<file path="config.mk">
export PLATFORM = ihp-sg13g2
export DESIGN_NAME = alu_4bit
export DESIGN_NICKNAME = d
export VERILOG_FILES = /design/src/rtl/alu_4bit_pkg.sv /design/src/rtl/alu_4bit_comb.sv /design/src/rtl/alu_4bit.sv
export SDC_FILE = /design/constraint.sdc
export NUM_CORES = 1
export LEC_CHECK = 0
export BUFFER_PORTS_ARGS = -buffer_cell sg13g2_buf_2
export CORE_MARGIN = 20
export CORE_UTILIZATION = 35
export DETAILED_ROUTE_END_ITERATION = 8
export PLACE_DENSITY = 0.53
export SLEW_MARGIN = 15
export SYNTH_ARGS = -nofsm -noshare
export SYNTH_HDL_FRONTEND = slang
export SYNTH_HIERARCHICAL = 1
export SYNTH_SLANG_ARGS = --single-unit
</file>
<file path="constraint.sdc">
create_clock -name clk -period 2.8 [get_ports clk]
set_input_delay 0.42 -clock clk [delete_from_list [all_inputs] [get_ports clk]]
set_output_delay 0.42 -clock clk [all_outputs]
set_load 0.02 [all_outputs]
</file>
<file path="src/rtl/alu_4bit_pkg.sv">
// Shared types for the 4-bit ALU: operation encoding and the flag bundle.
package alu_4bit_pkg;

  localparam int DEFAULT_WIDTH = 4;

  typedef enum logic [2:0] {
    OP_ADD = 3'b000,
    OP_SUB = 3'b001,
    OP_AND = 3'b010,
    OP_OR  = 3'b011,
    OP_XOR = 3'b100,
    OP_NOT = 3'b101,
    OP_SHL = 3'b110,
    OP_SHR = 3'b111
  } alu_op_e;

  typedef struct packed {
    logic zero;
    logic carry;
    logic overflow;
  } alu_flags_t;

endpackage

</file>
<file path="src/rtl/alu_4bit_comb.sv">
// Combinational core of the ALU: decodes the op and produces result plus flags.
module alu_4bit_comb
  import alu_4bit_pkg::*;
#(
  parameter int WIDTH = DEFAULT_WIDTH
) (
  input  logic [WIDTH-1:0] a,
  input  logic [WIDTH-1:0] b,
  input  alu_op_e          op,
  output logic [WIDTH-1:0] result,
  output alu_flags_t       flags
);

  localparam int MSB = WIDTH - 1;

  logic [WIDTH:0] sum;
  logic [WIDTH:0] diff;

  // The extra top bit of diff is the borrow: it is set exactly when a < b.
  assign sum  = {1'b0, a} + {1'b0, b};
  assign diff = {1'b0, a} - {1'b0, b};

  always_comb begin
    result = '0;
    flags  = '0;
    case (op)
      OP_ADD: begin
        result         = sum[MSB:0];
        flags.carry    = sum[WIDTH];
        flags.overflow = (a[MSB] == b[MSB]) && (sum[MSB] != a[MSB]);
      end
      OP_SUB: begin
        result         = diff[MSB:0];
        flags.carry    = diff[WIDTH];
        flags.overflow = (a[MSB] != b[MSB]) && (diff[MSB] != a[MSB]);
      end
      OP_AND: result = a & b;
      OP_OR:  result = a | b;
      OP_XOR: result = a ^ b;
      OP_NOT: result = ~a;
      OP_SHL: begin
        result      = {a[MSB-1:0], 1'b0};
        flags.carry = a[MSB];
      end
      OP_SHR: begin
        result      = {1'b0, a[MSB:1]};
        flags.carry = a[0];
      end
      default: ;
    endcase
    flags.zero = (result == '0);
  end

endmodule

</file>
<file path="src/rtl/alu_4bit.sv">
// Registered 4-bit ALU with one-cycle latency and result hold when in_valid is low.
// Optional sticky overflow output is enabled by defining ALU_4BIT_STICKY_OVF_EN.
module alu_4bit
  import alu_4bit_pkg::*;
#(
  parameter int WIDTH = DEFAULT_WIDTH
) (
  input  logic             clk,
  input  logic             rst_n,
  input  logic             in_valid,
  input  logic [WIDTH-1:0] a,
  input  logic [WIDTH-1:0] b,
  input  logic [2:0]       ALU_Sel,
  output logic             out_valid,
  output logic [WIDTH-1:0] ALU_Result,
  output logic             Zero,
  output logic             Carry,
  output logic             Overflow
`ifdef ALU_4BIT_STICKY_OVF_EN
  ,
  output logic             Ovf_Sticky
`endif
);

  logic [WIDTH-1:0] result_next;
  alu_flags_t       flags_next;

  alu_4bit_comb #(.WIDTH(WIDTH)) u_comb (
    .a      (a),
    .b      (b),
    .op     (alu_op_e'(ALU_Sel)),
    .result (result_next),
    .flags  (flags_next)
  );

  // Zero resets high so that Zero == (ALU_Result == 0) holds through reset.
  always_ff @(posedge clk or negedge rst_n) begin
    if (!rst_n) begin
      out_valid  <= 1'b0;
      ALU_Result <= '0;
      Zero       <= 1'b1;
      Carry      <= 1'b0;
      Overflow   <= 1'b0;
    end else begin
      out_valid <= in_valid;
      if (in_valid) begin
        ALU_Result <= result_next;
        Zero       <= flags_next.zero;
        Carry      <= flags_next.carry;
        Overflow   <= flags_next.overflow;
      end
    end
  end

`ifdef ALU_4BIT_STICKY_OVF_EN
  always_ff @(posedge clk or negedge rst_n) begin
    if (!rst_n) begin
      Ovf_Sticky <= 1'b0;
    end else if (in_valid && flags_next.overflow) begin
      Ovf_Sticky <= 1'b1;
    end
  end
`endif

endmodule

</file>
==> results of run 1 <==
## cell families after synthesis
family	share of synthesized area (%)
compound gates	20.91
xor+xnor	2.498
buf+inv	12.80
flops	22.48
mux	10.51
simple gates	30.81
## state kept, by name, summed over array words and instances, names as in the netlist
register / cells
ALU_Result: 4
Zero: 1
Overflow: 1
out_valid: 1
Carry: 1
## metal layers
metal | global-route usage [%] | vias to the layer above | share of wire (%)
Metal4 | 0 | 0 | 0.61
Metal1 | - | 520 | -
Metal5 | 0 | - | 0
Metal3 | 5.889 | 6 | 47
Metal2 | 9.667 | 414 | 52
## synthesized netlist by cell type
| cell type | n | share of area [%] |
|---|---|---|
| a21o_1 | 2 | 1.5 |
| mux2_1 | 8 | 8.3 |
| or2_1 | 6 | 3.1 |
| a21oi_1 | 11 | 5.7 |
| nor2_1 | 11 | 4.6 |
| buf_8 | 4 | 5.4 |
| mux4_1 | 1 | 2.2 |
| nor4_2 | 1 | 1.2 |
| nor3_1 | 3 | 1.6 |
| and2_1 | 1 | 0.52 |
| nor2b_2 | 1 | 0.73 |
| xor2_1 | 1 | 0.83 |
| a22oi_1 | 6 | 3.7 |
| buf_16 | 1 | 2.6 |
| nand2b_2 | 1 | 0.83 |
| nand3_1 | 6 | 3.1 |
| buf_4 | 1 | 0.83 |
| nor4_1 | 1 | 0.62 |
| nor2b_1 | 6 | 3.1 |
| nand2_1 | 11 | 4.6 |
| or3_1 | 4 | 2.9 |
| xnor2_1 | 2 | 1.7 |
| buf_1 | 1 | 0.42 |
| inv_1 | 8 | 2.5 |
| buf_2 | 2 | 1.0 |
| o21ai_1 | 16 | 8.3 |
| dfrbpq_1 | 8 | 22 |
| a221oi_1 | 2 | 1.7 |
| nand2b_1 | 6 | 3.1 |
| nand3b_1 | 1 | 0.73 |
## through the flow
stage,utilization (%),power (µW)
after floorplan,-,251.2
after global placement,40.73,277.7
after detailed placement,40.73,278.3
after CTS,41.70,340.6
after global routing,41.70,355.3
final,41.70,337.3
## path summary, 6_finish.rpt
kind                                   startpoint                   end  slack, ps  cells past startpoint
max in group asynchronous                   rst_n   out_valid$_DFF_PN0_       2270                      1
worst min-delay path             Zero$_DFFE_PN1P_      Zero$_DFFE_PN1P_        300                      2
worst min register to register   Zero$_DFFE_PN1P_      Zero$_DFFE_PN1P_        300                      2
worst max-delay path                         a[0]      Zero$_DFFE_PN1P_       1310                      9
worst max register to register  Carry$_DFFE_PN0P_     Carry$_DFFE_PN0P_       2390                      1
min in group asynchronous                   rst_n  Overflow$_DFFE_PN0P_        510                      1
## report_power, final
group / switching (µW) / internal [µW] / total (µW)
Sequential: 4.19 / 171 / 175
Combinational: 54.6 / 45.6 / 100
Clock: 22.4 / 39.0 / 61.6
Total: 81.3 / 256 / 337
## worst max-delay path: stages
cell	delay, ps
buf_2	80
buf_1	130
nand2b_2	150
a221oi_1	200
nor4_1	100
a221oi_1	170
o21ai_1	110
nor4_2	100
a21oi_1	70
## cell type report
type,count,area [µm²],share of cell area [%]
inverters,8,43.55,2.319
clock buffers,3,43.55,2.319
repair buffers,32,270.3,14.40
flip-flops and latches,8,391.9,20.87
multi-input cells,108,1129,60.10
## placed cells by master, fill, tap and decap left out
cell type  synthesis  final
nand2b_2           1      1
a21o_1             2      2
nand2_1           11     11
buf_1              1     11
buf_2              2     21
nor3_1             3      3
nor2b_2            1      1
nand3_1            6      6
inv_1              8      8
or2_1              6      6
dfrbpq_1           8      8
and2_1             1      1
mux2_1             8      8
nand3b_1           1      1
xor2_1             1      1
nor2_1            11     11
nand2b_1           6      6
nor2b_1            6      6
nor4_2             1      1
buf_4              1      3
a22oi_1            6      6
mux4_1             1      1
nor4_1             1      1
a21oi_1           11     11
or3_1              4      4
o21ai_1           16     16
xnor2_1            2      2
a221oi_1           2      2
==> flow_summary.toml, run 1 <==
[timing]
report.final.slew_viol_count = 0
clock_skew_ps = 0
drv_fanout = 0
tns_ps = 0
fin_ws_ps = 1312
min_period_ps = 1488
max_slew_margin_pct = 91.76
timing.final.crit_share_pct = 53.15
fmax_mhz = 672.0
setup_viol = 0
report.final.hold_viol_count = 0
rsz0062_at_grt = "no"
worstMarginPinSlew_ps = 206.6
holdWs_ps = 304.8

[detailed_routing]
wl_per_cell_um = 20.68
drc = 0
wl_metal3_um = 1549
wl_um = 3288
post_drt_via_cell_ratio = 5.912
num_vias = 940
dr.pass1.iters = 4
antenna_left = 0
dr_wl_metal4_um = 20
initialDrtViolationCount = 53
drt-metal2-wl_um = 1718

[global_routing]
grt_antenna_before_repair = 0
grt_pass1_vias = 959
grt_pass1_wl_um = 5428
grt.total_usage_pct = 3.768
overflow = 0
grt_max_degree = 9

[pwr]
leakagePower_uw = 0.1685
vdd_ir_drop_max_v = 0.0003568
powerDensity_nw_per_um2 = 179.6

[floorplan]
die_w_um = 110.6
die_h_um = 110.6
io_pins = 22
core_um2 = 4503
nWellTaps = 0
start_util_pct = 38.72
dieArea_um2 = 12230
num_rows = 17

[synthesis]
netlist_instances = 133
synth_seq_cells = 8
syn_area_um2 = 1744
ys_warn_count = 4
seq_area_frac_synth_pct = 22.48
synth_area_per_cell_um2 = 13.11
synthDistinctLibCells = 30
synth_nets = 147

[placed_design]
gp_congestion = 0.4883
portBuffers = 21
dp_hpwl_um = 2788
dp.cells = 156
dpl-instance-area_um2 = 1834
dp_slack_ps = 1125

[clocking]
ctsHtreeMaxLevel = 1
cts_buffers = 3
cts_tree = "built"
clk_path_buf_depth = 2
postCtsSetupBuffers = 0
cts_resized = 0
cts.sinks = 8
insertion_delay_ps = 160
path_clk_slew_ps = 30
clockRootBuffer = "buf_4"
hold_buffers = 0

[layout]
diodes = 0
drive_gt1_share_pct = 16.98
nets = 175
final_cells = 159
final.fill_count = 310
areaGrowthSynthToFinish_pct = 7.700
final_area_um2 = 1878

[status]
status = "finished clean"

[worst_setup_path]
path_class = "primary input to register"
end_kind = "register"
crit_arrival_ps = 1530
required_ps = 2840
worstSetupStartpointType = "primary input"
critical_path.max_fanout = 7

[run]
maxCapViolCount = 0

[hold_path]
hold_path_class = "register to register"
Power figures use the tool's default switching activity.
==> run 2, diff against run 1 <==
--- a/config.mk
+++ b/config.mk
@@ -9,7 +9,7 @@
 export CORE_MARGIN = 20
 export CORE_UTILIZATION = 35
 export DETAILED_ROUTE_END_ITERATION = 8
-export PLACE_DENSITY = 0.53
+export PLACE_DENSITY = 0.55
 export SLEW_MARGIN = 15
 export SYNTH_ARGS = -nofsm -noshare
 export SYNTH_HDL_FRONTEND = slang
==> constraint.sdc (replaced) <==
create_clock -name clk -period 1.2 [get_ports clk]
set_input_delay 0.18 -clock clk [delete_from_list [all_inputs] [get_ports clk]]
set_output_delay 0.18 -clock clk [all_outputs]
set_load 0.02 [all_outputs]
==> flow_summary.toml, run 2 (same netlist as run 1, synthesis figures left out) <==
[timing]
max_slew_margin_pct = 90.67
min_period_ps = 1114
drv_fanout = 0
rsz0062_at_grt = "no"
fmax_mhz = 897.5
report.final.hold_viol_count = 0
report.final.slew_viol_count = 0
setup_viol = 0
worstMarginPinSlew_ps = 233.8
clock_skew_ps = 0
timing.final.crit_share_pct = 92.85

[clocking]
ctsHtreeMaxLevel = 1
cts_resized = 0
clk_path_buf_depth = 2
path_clk_slew_ps = 40
clockRootBuffer = "buf_4"
cts_tree = "built"
insertion_delay_ps = 160
postCtsSetupBuffers = 0
cts.sinks = 8
cts_buffers = 3
hold_buffers = 0

[worst_setup_path]
worst-path-buf-inv = 2
timing.critical_path.mode_cell = "a21oi_1"
worstSetupStartpointType = "primary input"
path_delay_family = "compound AO/OA/AOI/OAI gates"
path_class = "primary input to register"
required_ps = 1240
r2r_setup_slack_ps = 790
path_depth = 9
critPathLaunch = "a[0]"
slowest_stage = "nor4_2"
r2r-end = "ALU_Result[2]$_DFFE_PN0P_"
rr_worst_depth = 1
end_kind = "register"
reg2reg_from = "ALU_Result[2]$_DFFE_PN0P_"
cp_cell_sequence = "buf_2 > buf_8 > nor2b_1 > a21oi_1 > a22oi_1 > xnor2_1 > o21ai_1 > nor4_2 > a21oi_1"
critPathMaxStageDelay_ps = 160
crit_arrival_ps = 1160
critical_path.max_fanout = 8

[floorplan]
num_rows = 17
die_w_um = 110.6
nWellTaps = 0
io_pins = 22
die_h_um = 110.6
start_util_pct = 38.72
core_um2 = 4503
dieArea_um2 = 12230

[detailed_routing]
wl_per_cell_um = 21.93
antenna_left = 0
dr.pass1.iters = 4
drt-metal2-wl_um = 2176
post_drt_via_cell_ratio = 5.972
initialDrtViolationCount = 102
drc = 0
num_vias = 1057
dr_wl_metal4_um = 51
wl_um = 3882
wl_metal3_um = 1654

[placed_design]
gp_congestion = 0.4850
dp_hpwl_um = 3212
dp.cells = 174
dpl-instance-area_um2 = 2048
portBuffers = 21

[global_routing]
grt_max_degree = 9
grt.total_usage_pct = 4.483
grt_pass1_wl_um = 6285
grt_antenna_before_repair = 0
grt_pass1_vias = 1067
overflow = 0

[run]
maxCapViolCount = 0

[pwr]
comb_power_share_pct = 32.5
p_sw_uw = 214.9
powerDensity_nw_per_um2 = 399.6
p_int_uw = 621.0
netSwitchingFraction_pct = 25.70
vdd_ir_drop_max_v = 0.001264
leakagePower_uw = 0.1572
p_seq_share_pct = 49.0
clkPwrFrac_pct = 18.5

[hold_path]
whs_path_depth = 1
min_from = "in_valid"
min_to = "out_valid$_DFF_PN0_"
hold_path_class = "primary input to register"

[layout]
final_cells = 177
largest_register = "ALU_Result"
areaGrowthSynthToFinish_pct = 19.98
diodes = 0
final_area_um2 = 2092
final_common_cell = "buf_1"
largest_reg_flops = 4
drive_gt1_share_pct = 18.64
layout_common_cells = "buf_1 (23), buf_2 (22), o21ai_1 (16)"
nets = 193

[status]
status = "finished clean"
## run 2: changes by cell type in the layout (fill, tap and decap cells not counted)
cell   before  now
buf_1      11   23
buf_8       0    5
buf_2      21   22
## run 2: layout make-up
| type | count | area [µm²] |
|---|---|---|
| multi-input cells | 108 | 1129 |
| inverters | 8 | 43.55 |
| repair buffers | 50 | 484.4 |
| flip-flops and latches | 8 | 391.9 |
| clock buffers | 3 | 43.55 |
| fillers | 307 | 2411 |
## run 2: power groups by stage
stage	clock [µW]	sequential [µW]	combinational (µW)
final	155	410	272
after global routing	168	413	299
after CTS	155	411	273
after detailed placement	0	414	272
after global placement	0	413	265
after floorplan	0	429	157
## run 2: worst max path at each step
stage	endpoint
6_report	Zero$_DFFE_PN1P_
5_1_grt	Zero$_DFFE_PN1P_
4_1_cts	Zero$_DFFE_PN1P_
3_5_place_dp	Zero$_DFFE_PN1P_
3_3_place_gp	Zero$_DFFE_PN1P_
2_1_floorplan	Zero$_DFFE_PN1P_
## run 2: metal layers
metal   global-route usage, %  part of all wire [%]  vias to the layer above
Metal1                      -                     -                      560
Metal2                  12.37                    56                      483
Metal3                  6.299                    43                       14
Metal5                      0                     0                        -
Metal4                0.07828                   1.3                        0
## run 2: through the flow
step / worst slack (ps) / hold WS, ps / utilization (%) / total power [µW] / setup TNS, ps
after floorplan: 114.0 / 212.2 / - / 586.0 / 0
after global placement: -20.88 / 277.2 / 45.49 / 678.6 / -20.88
after detailed placement: -80.42 / 281.8 / 45.49 / 686.5 / -141.4
after CTS: 91.85 / 107.9 / 46.45 / 839.3 / 0
after global routing: 13.02 / 101.1 / 46.45 / 878.9 / 0
final: 85.78 / 107.7 / 46.45 / 836.0 / 0
==> run 3, diff against run 2 <==
--- a/config.mk
+++ b/config.mk
@@ -13,5 +13,4 @@
 export SLEW_MARGIN = 15
 export SYNTH_ARGS = -nofsm -noshare
 export SYNTH_HDL_FRONTEND = slang
-export SYNTH_HIERARCHICAL = 1
 export SYNTH_SLANG_ARGS = --single-unit
==> flow_summary.toml, run 3 <==
[layout]
final_cells = 167
multi_input_area_um2 = 1047
seqCellArea_um2 = 391.9
areaGrowthSynthToFinish_pct = 17.70
drive_gt1_share_pct = 22.75
largest_register = "ALU_Result"
final_common_cell = "buf_2"
fin_util_pct = 44.08
final_area_um2 = 1931
nets = 183
diodes = 0
final.fill_count = 290
layout_common_cells = "buf_2 (26), buf_1 (18), a21oi_1 (14), nor2_1 (12), o21ai_1 (12)"
largest_reg_flops = 4

[floorplan]
start_util_pct = 37.45
core_um2 = 4380
num_rows = 17
die_h_um = 108.5
io_pins = 22
nWellTaps = 0
die_w_um = 108.5
dieArea_um2 = 11760

[clocking]
clk_path_buf_depth = 2
cts_buffers = 3
ctsHtreeMaxLevel = 1
cts.sinks = 8
hold_buffers = 0
insertion_delay_ps = 150
clockRootBuffer = "buf_2"
cts_tree = "built"
path_clk_slew_ps = 40

[detailed_routing]
drt-metal2-wl_um = 1955
antenna_left = 0
drc = 0
wl_um = 3455
route.top_layer_used = "Metal4"
post_drt_via_cell_ratio = 5.874
wl_per_cell_um = 20.69
initialDrtViolationCount = 66
wl_metal3_um = 1417
dr_wl_metal4_um = 82
num_vias = 981
dr.pass1.iters = 4

[pwr]
vdd_ir_drop_max_v = 0.002311
leakagePower_uw = 0.1608
powerDensity_nw_per_um2 = 380.9

[timing]
timing.final.crit_share_pct = 93.89
report.final.slew_viol_count = 0
min_period_ps = 1127
rsz0062_at_grt = "no"
report.final.hold_viol_count = 0
fmax_mhz = 887.6
tns_ps = 0
drv_fanout = 0
clock_skew_ps = 0
max_slew_margin_pct = 90.58
setup_viol = 0
worstMarginPinSlew_ps = 236.2

[synthesis]
synth_area_per_cell_um2 = 12.71
netlist_instances = 129
synth_nets = 143
seq_area_frac_synth_pct = 23.89
synth.top_cell.area_share_pct = 23.89
yosys.cell_count.top_type = "a21oi_1"
synthDistinctLibCells = 28
yosys-top-cells-count = "a21oi_1 (14), nand2_1 (12), nor2_1 (12), o21ai_1 (12), inv_1 (11)"
syn_area_um2 = 1640
synth_seq_cells = 8
synth_flop_cell = "dfrbpq_1"
yosysTopAreaCell = "dfrbpq_1"
synthTopCellsByArea = "dfrbpq_1 (24%), a21oi_1 (7.7%), a221oi_1 (7.1%)"
ys_warn_count = 1

[hold_path]
hold_path_class = "primary input to register"

[placed_design]
dpl-instance-area_um2 = 1878
dp_hpwl_um = 2961
portBuffers = 21
gp_congestion = 0.5006
dp.cells = 163

[global_routing]
grt.total_usage_pct = 4.076
overflow = 0
grt_pass1_vias = 931
grt_pass1_wl_um = 5457
grt_max_degree = 9
grt_antenna_before_repair = 0

[worst_setup_path]
critical_path.max_fanout = 5
path_class = "primary input to register"
crit_arrival_ps = 1160
worstSetupStartpointType = "primary input"
end_kind = "register"
required_ps = 1230

[run]
maxCapViolCount = 0

[status]
status = "finished clean"
run 3: cell types whose count changed after synthesis, moves of 3 or more:
cell	previous run	this run
xor2_1	1	4
or2_1	6	2
nor3_1	3	8
nand2b_1	6	0
or3_1	4	1
a22oi_1	6	2
mux2_1	8	3
a21oi_1	11	14
a221oi_1	2	8
o21ai_1	16	12
inv_1	8	11
a21o_1	2	5
run 3: final timing paths:
path,startpoint,end,slack (ps),cells after the start
min reg2reg,Carry$_DFFE_PN0P_,Carry$_DFFE_PN0P_,290,2
max in group asynchronous,rst_n,out_valid$_DFF_PN0_,900,1
min in group asynchronous,rst_n,Zero$_DFFE_PN1P_,280,1
max,a[0],ALU_Result[1]$_DFFE_PN0P_,70,9
min,in_valid,out_valid$_DFF_PN0_,180,1
max reg2reg,ALU_Result[3]$_DFFE_PN0P_,ALU_Result[3]$_DFFE_PN0P_,780,2
run 3: area by class of cell:
| cell class | count | area share, % |
|---|---|---|
| Clock buffer | 3 | 1.410 |
| Inverter | 12 | 4.041 |
| Multi-Input combinational cell | 101 | 54.23 |
| Sequential cell | 8 | 20.30 |
| Timing Repair Buffer | 43 | 20.02 |
run 3: kinds of logic (layout without fill, tap and decap cells):
logic type	Yosys count	count (layout)	share of synthesized area, %
compound gates	42	42	27.54
xor+xnor	4	4	3.540
buf+inv	20	58	13.27
flops	8	8	23.89
mux	3	3	3.319
simple gates	52	52	28.43
run 3: critical path: stages:
cell and delay [ps]:
buf_2 80, buf_2 100, nand2_2 50, a21oi_1 70
o21ai_1 120, mux2_1 180, a221oi_1 170, buf_1 130
mux2_1 90
run 3: repair_timing:
action                                  in CTS  in global routing
endpoints found under the hold margin        0                  0
gates resized for setup                      0                  4
setup buffers                                0                  1
endpoints found under the setup margin       0                  1
run 3: power breakdown:
group / internal [µW] / switching [µW]
Combinational: 104 / 136
Clock: 49.2 / 49.7
Sequential: 389 / 7.86
Total: 542 / 194
run 3: stage by stage:
stage	setup slack (ps)	total power (µW)	hold slack [ps]
after CTS	95.71	738.4	172.6
after global placement	-65.06	633.3	287.5
after global routing	13.74	779.7	165.8
final	73.36	735.4	178.2
after floorplan	121.8	553.8	212.2
after detailed placement	-66.76	635.9	285.9
run 3: per-layer routing:
| metal | vias to the layer above | track usage (%) |
|---|---|---|
| Metal5 | - | 0 |
| Metal4 | 0 | 0 |
| Metal3 | 18 | 6.059 |
| Metal2 | 423 | 10.88 |
| Metal1 | 540 | - |
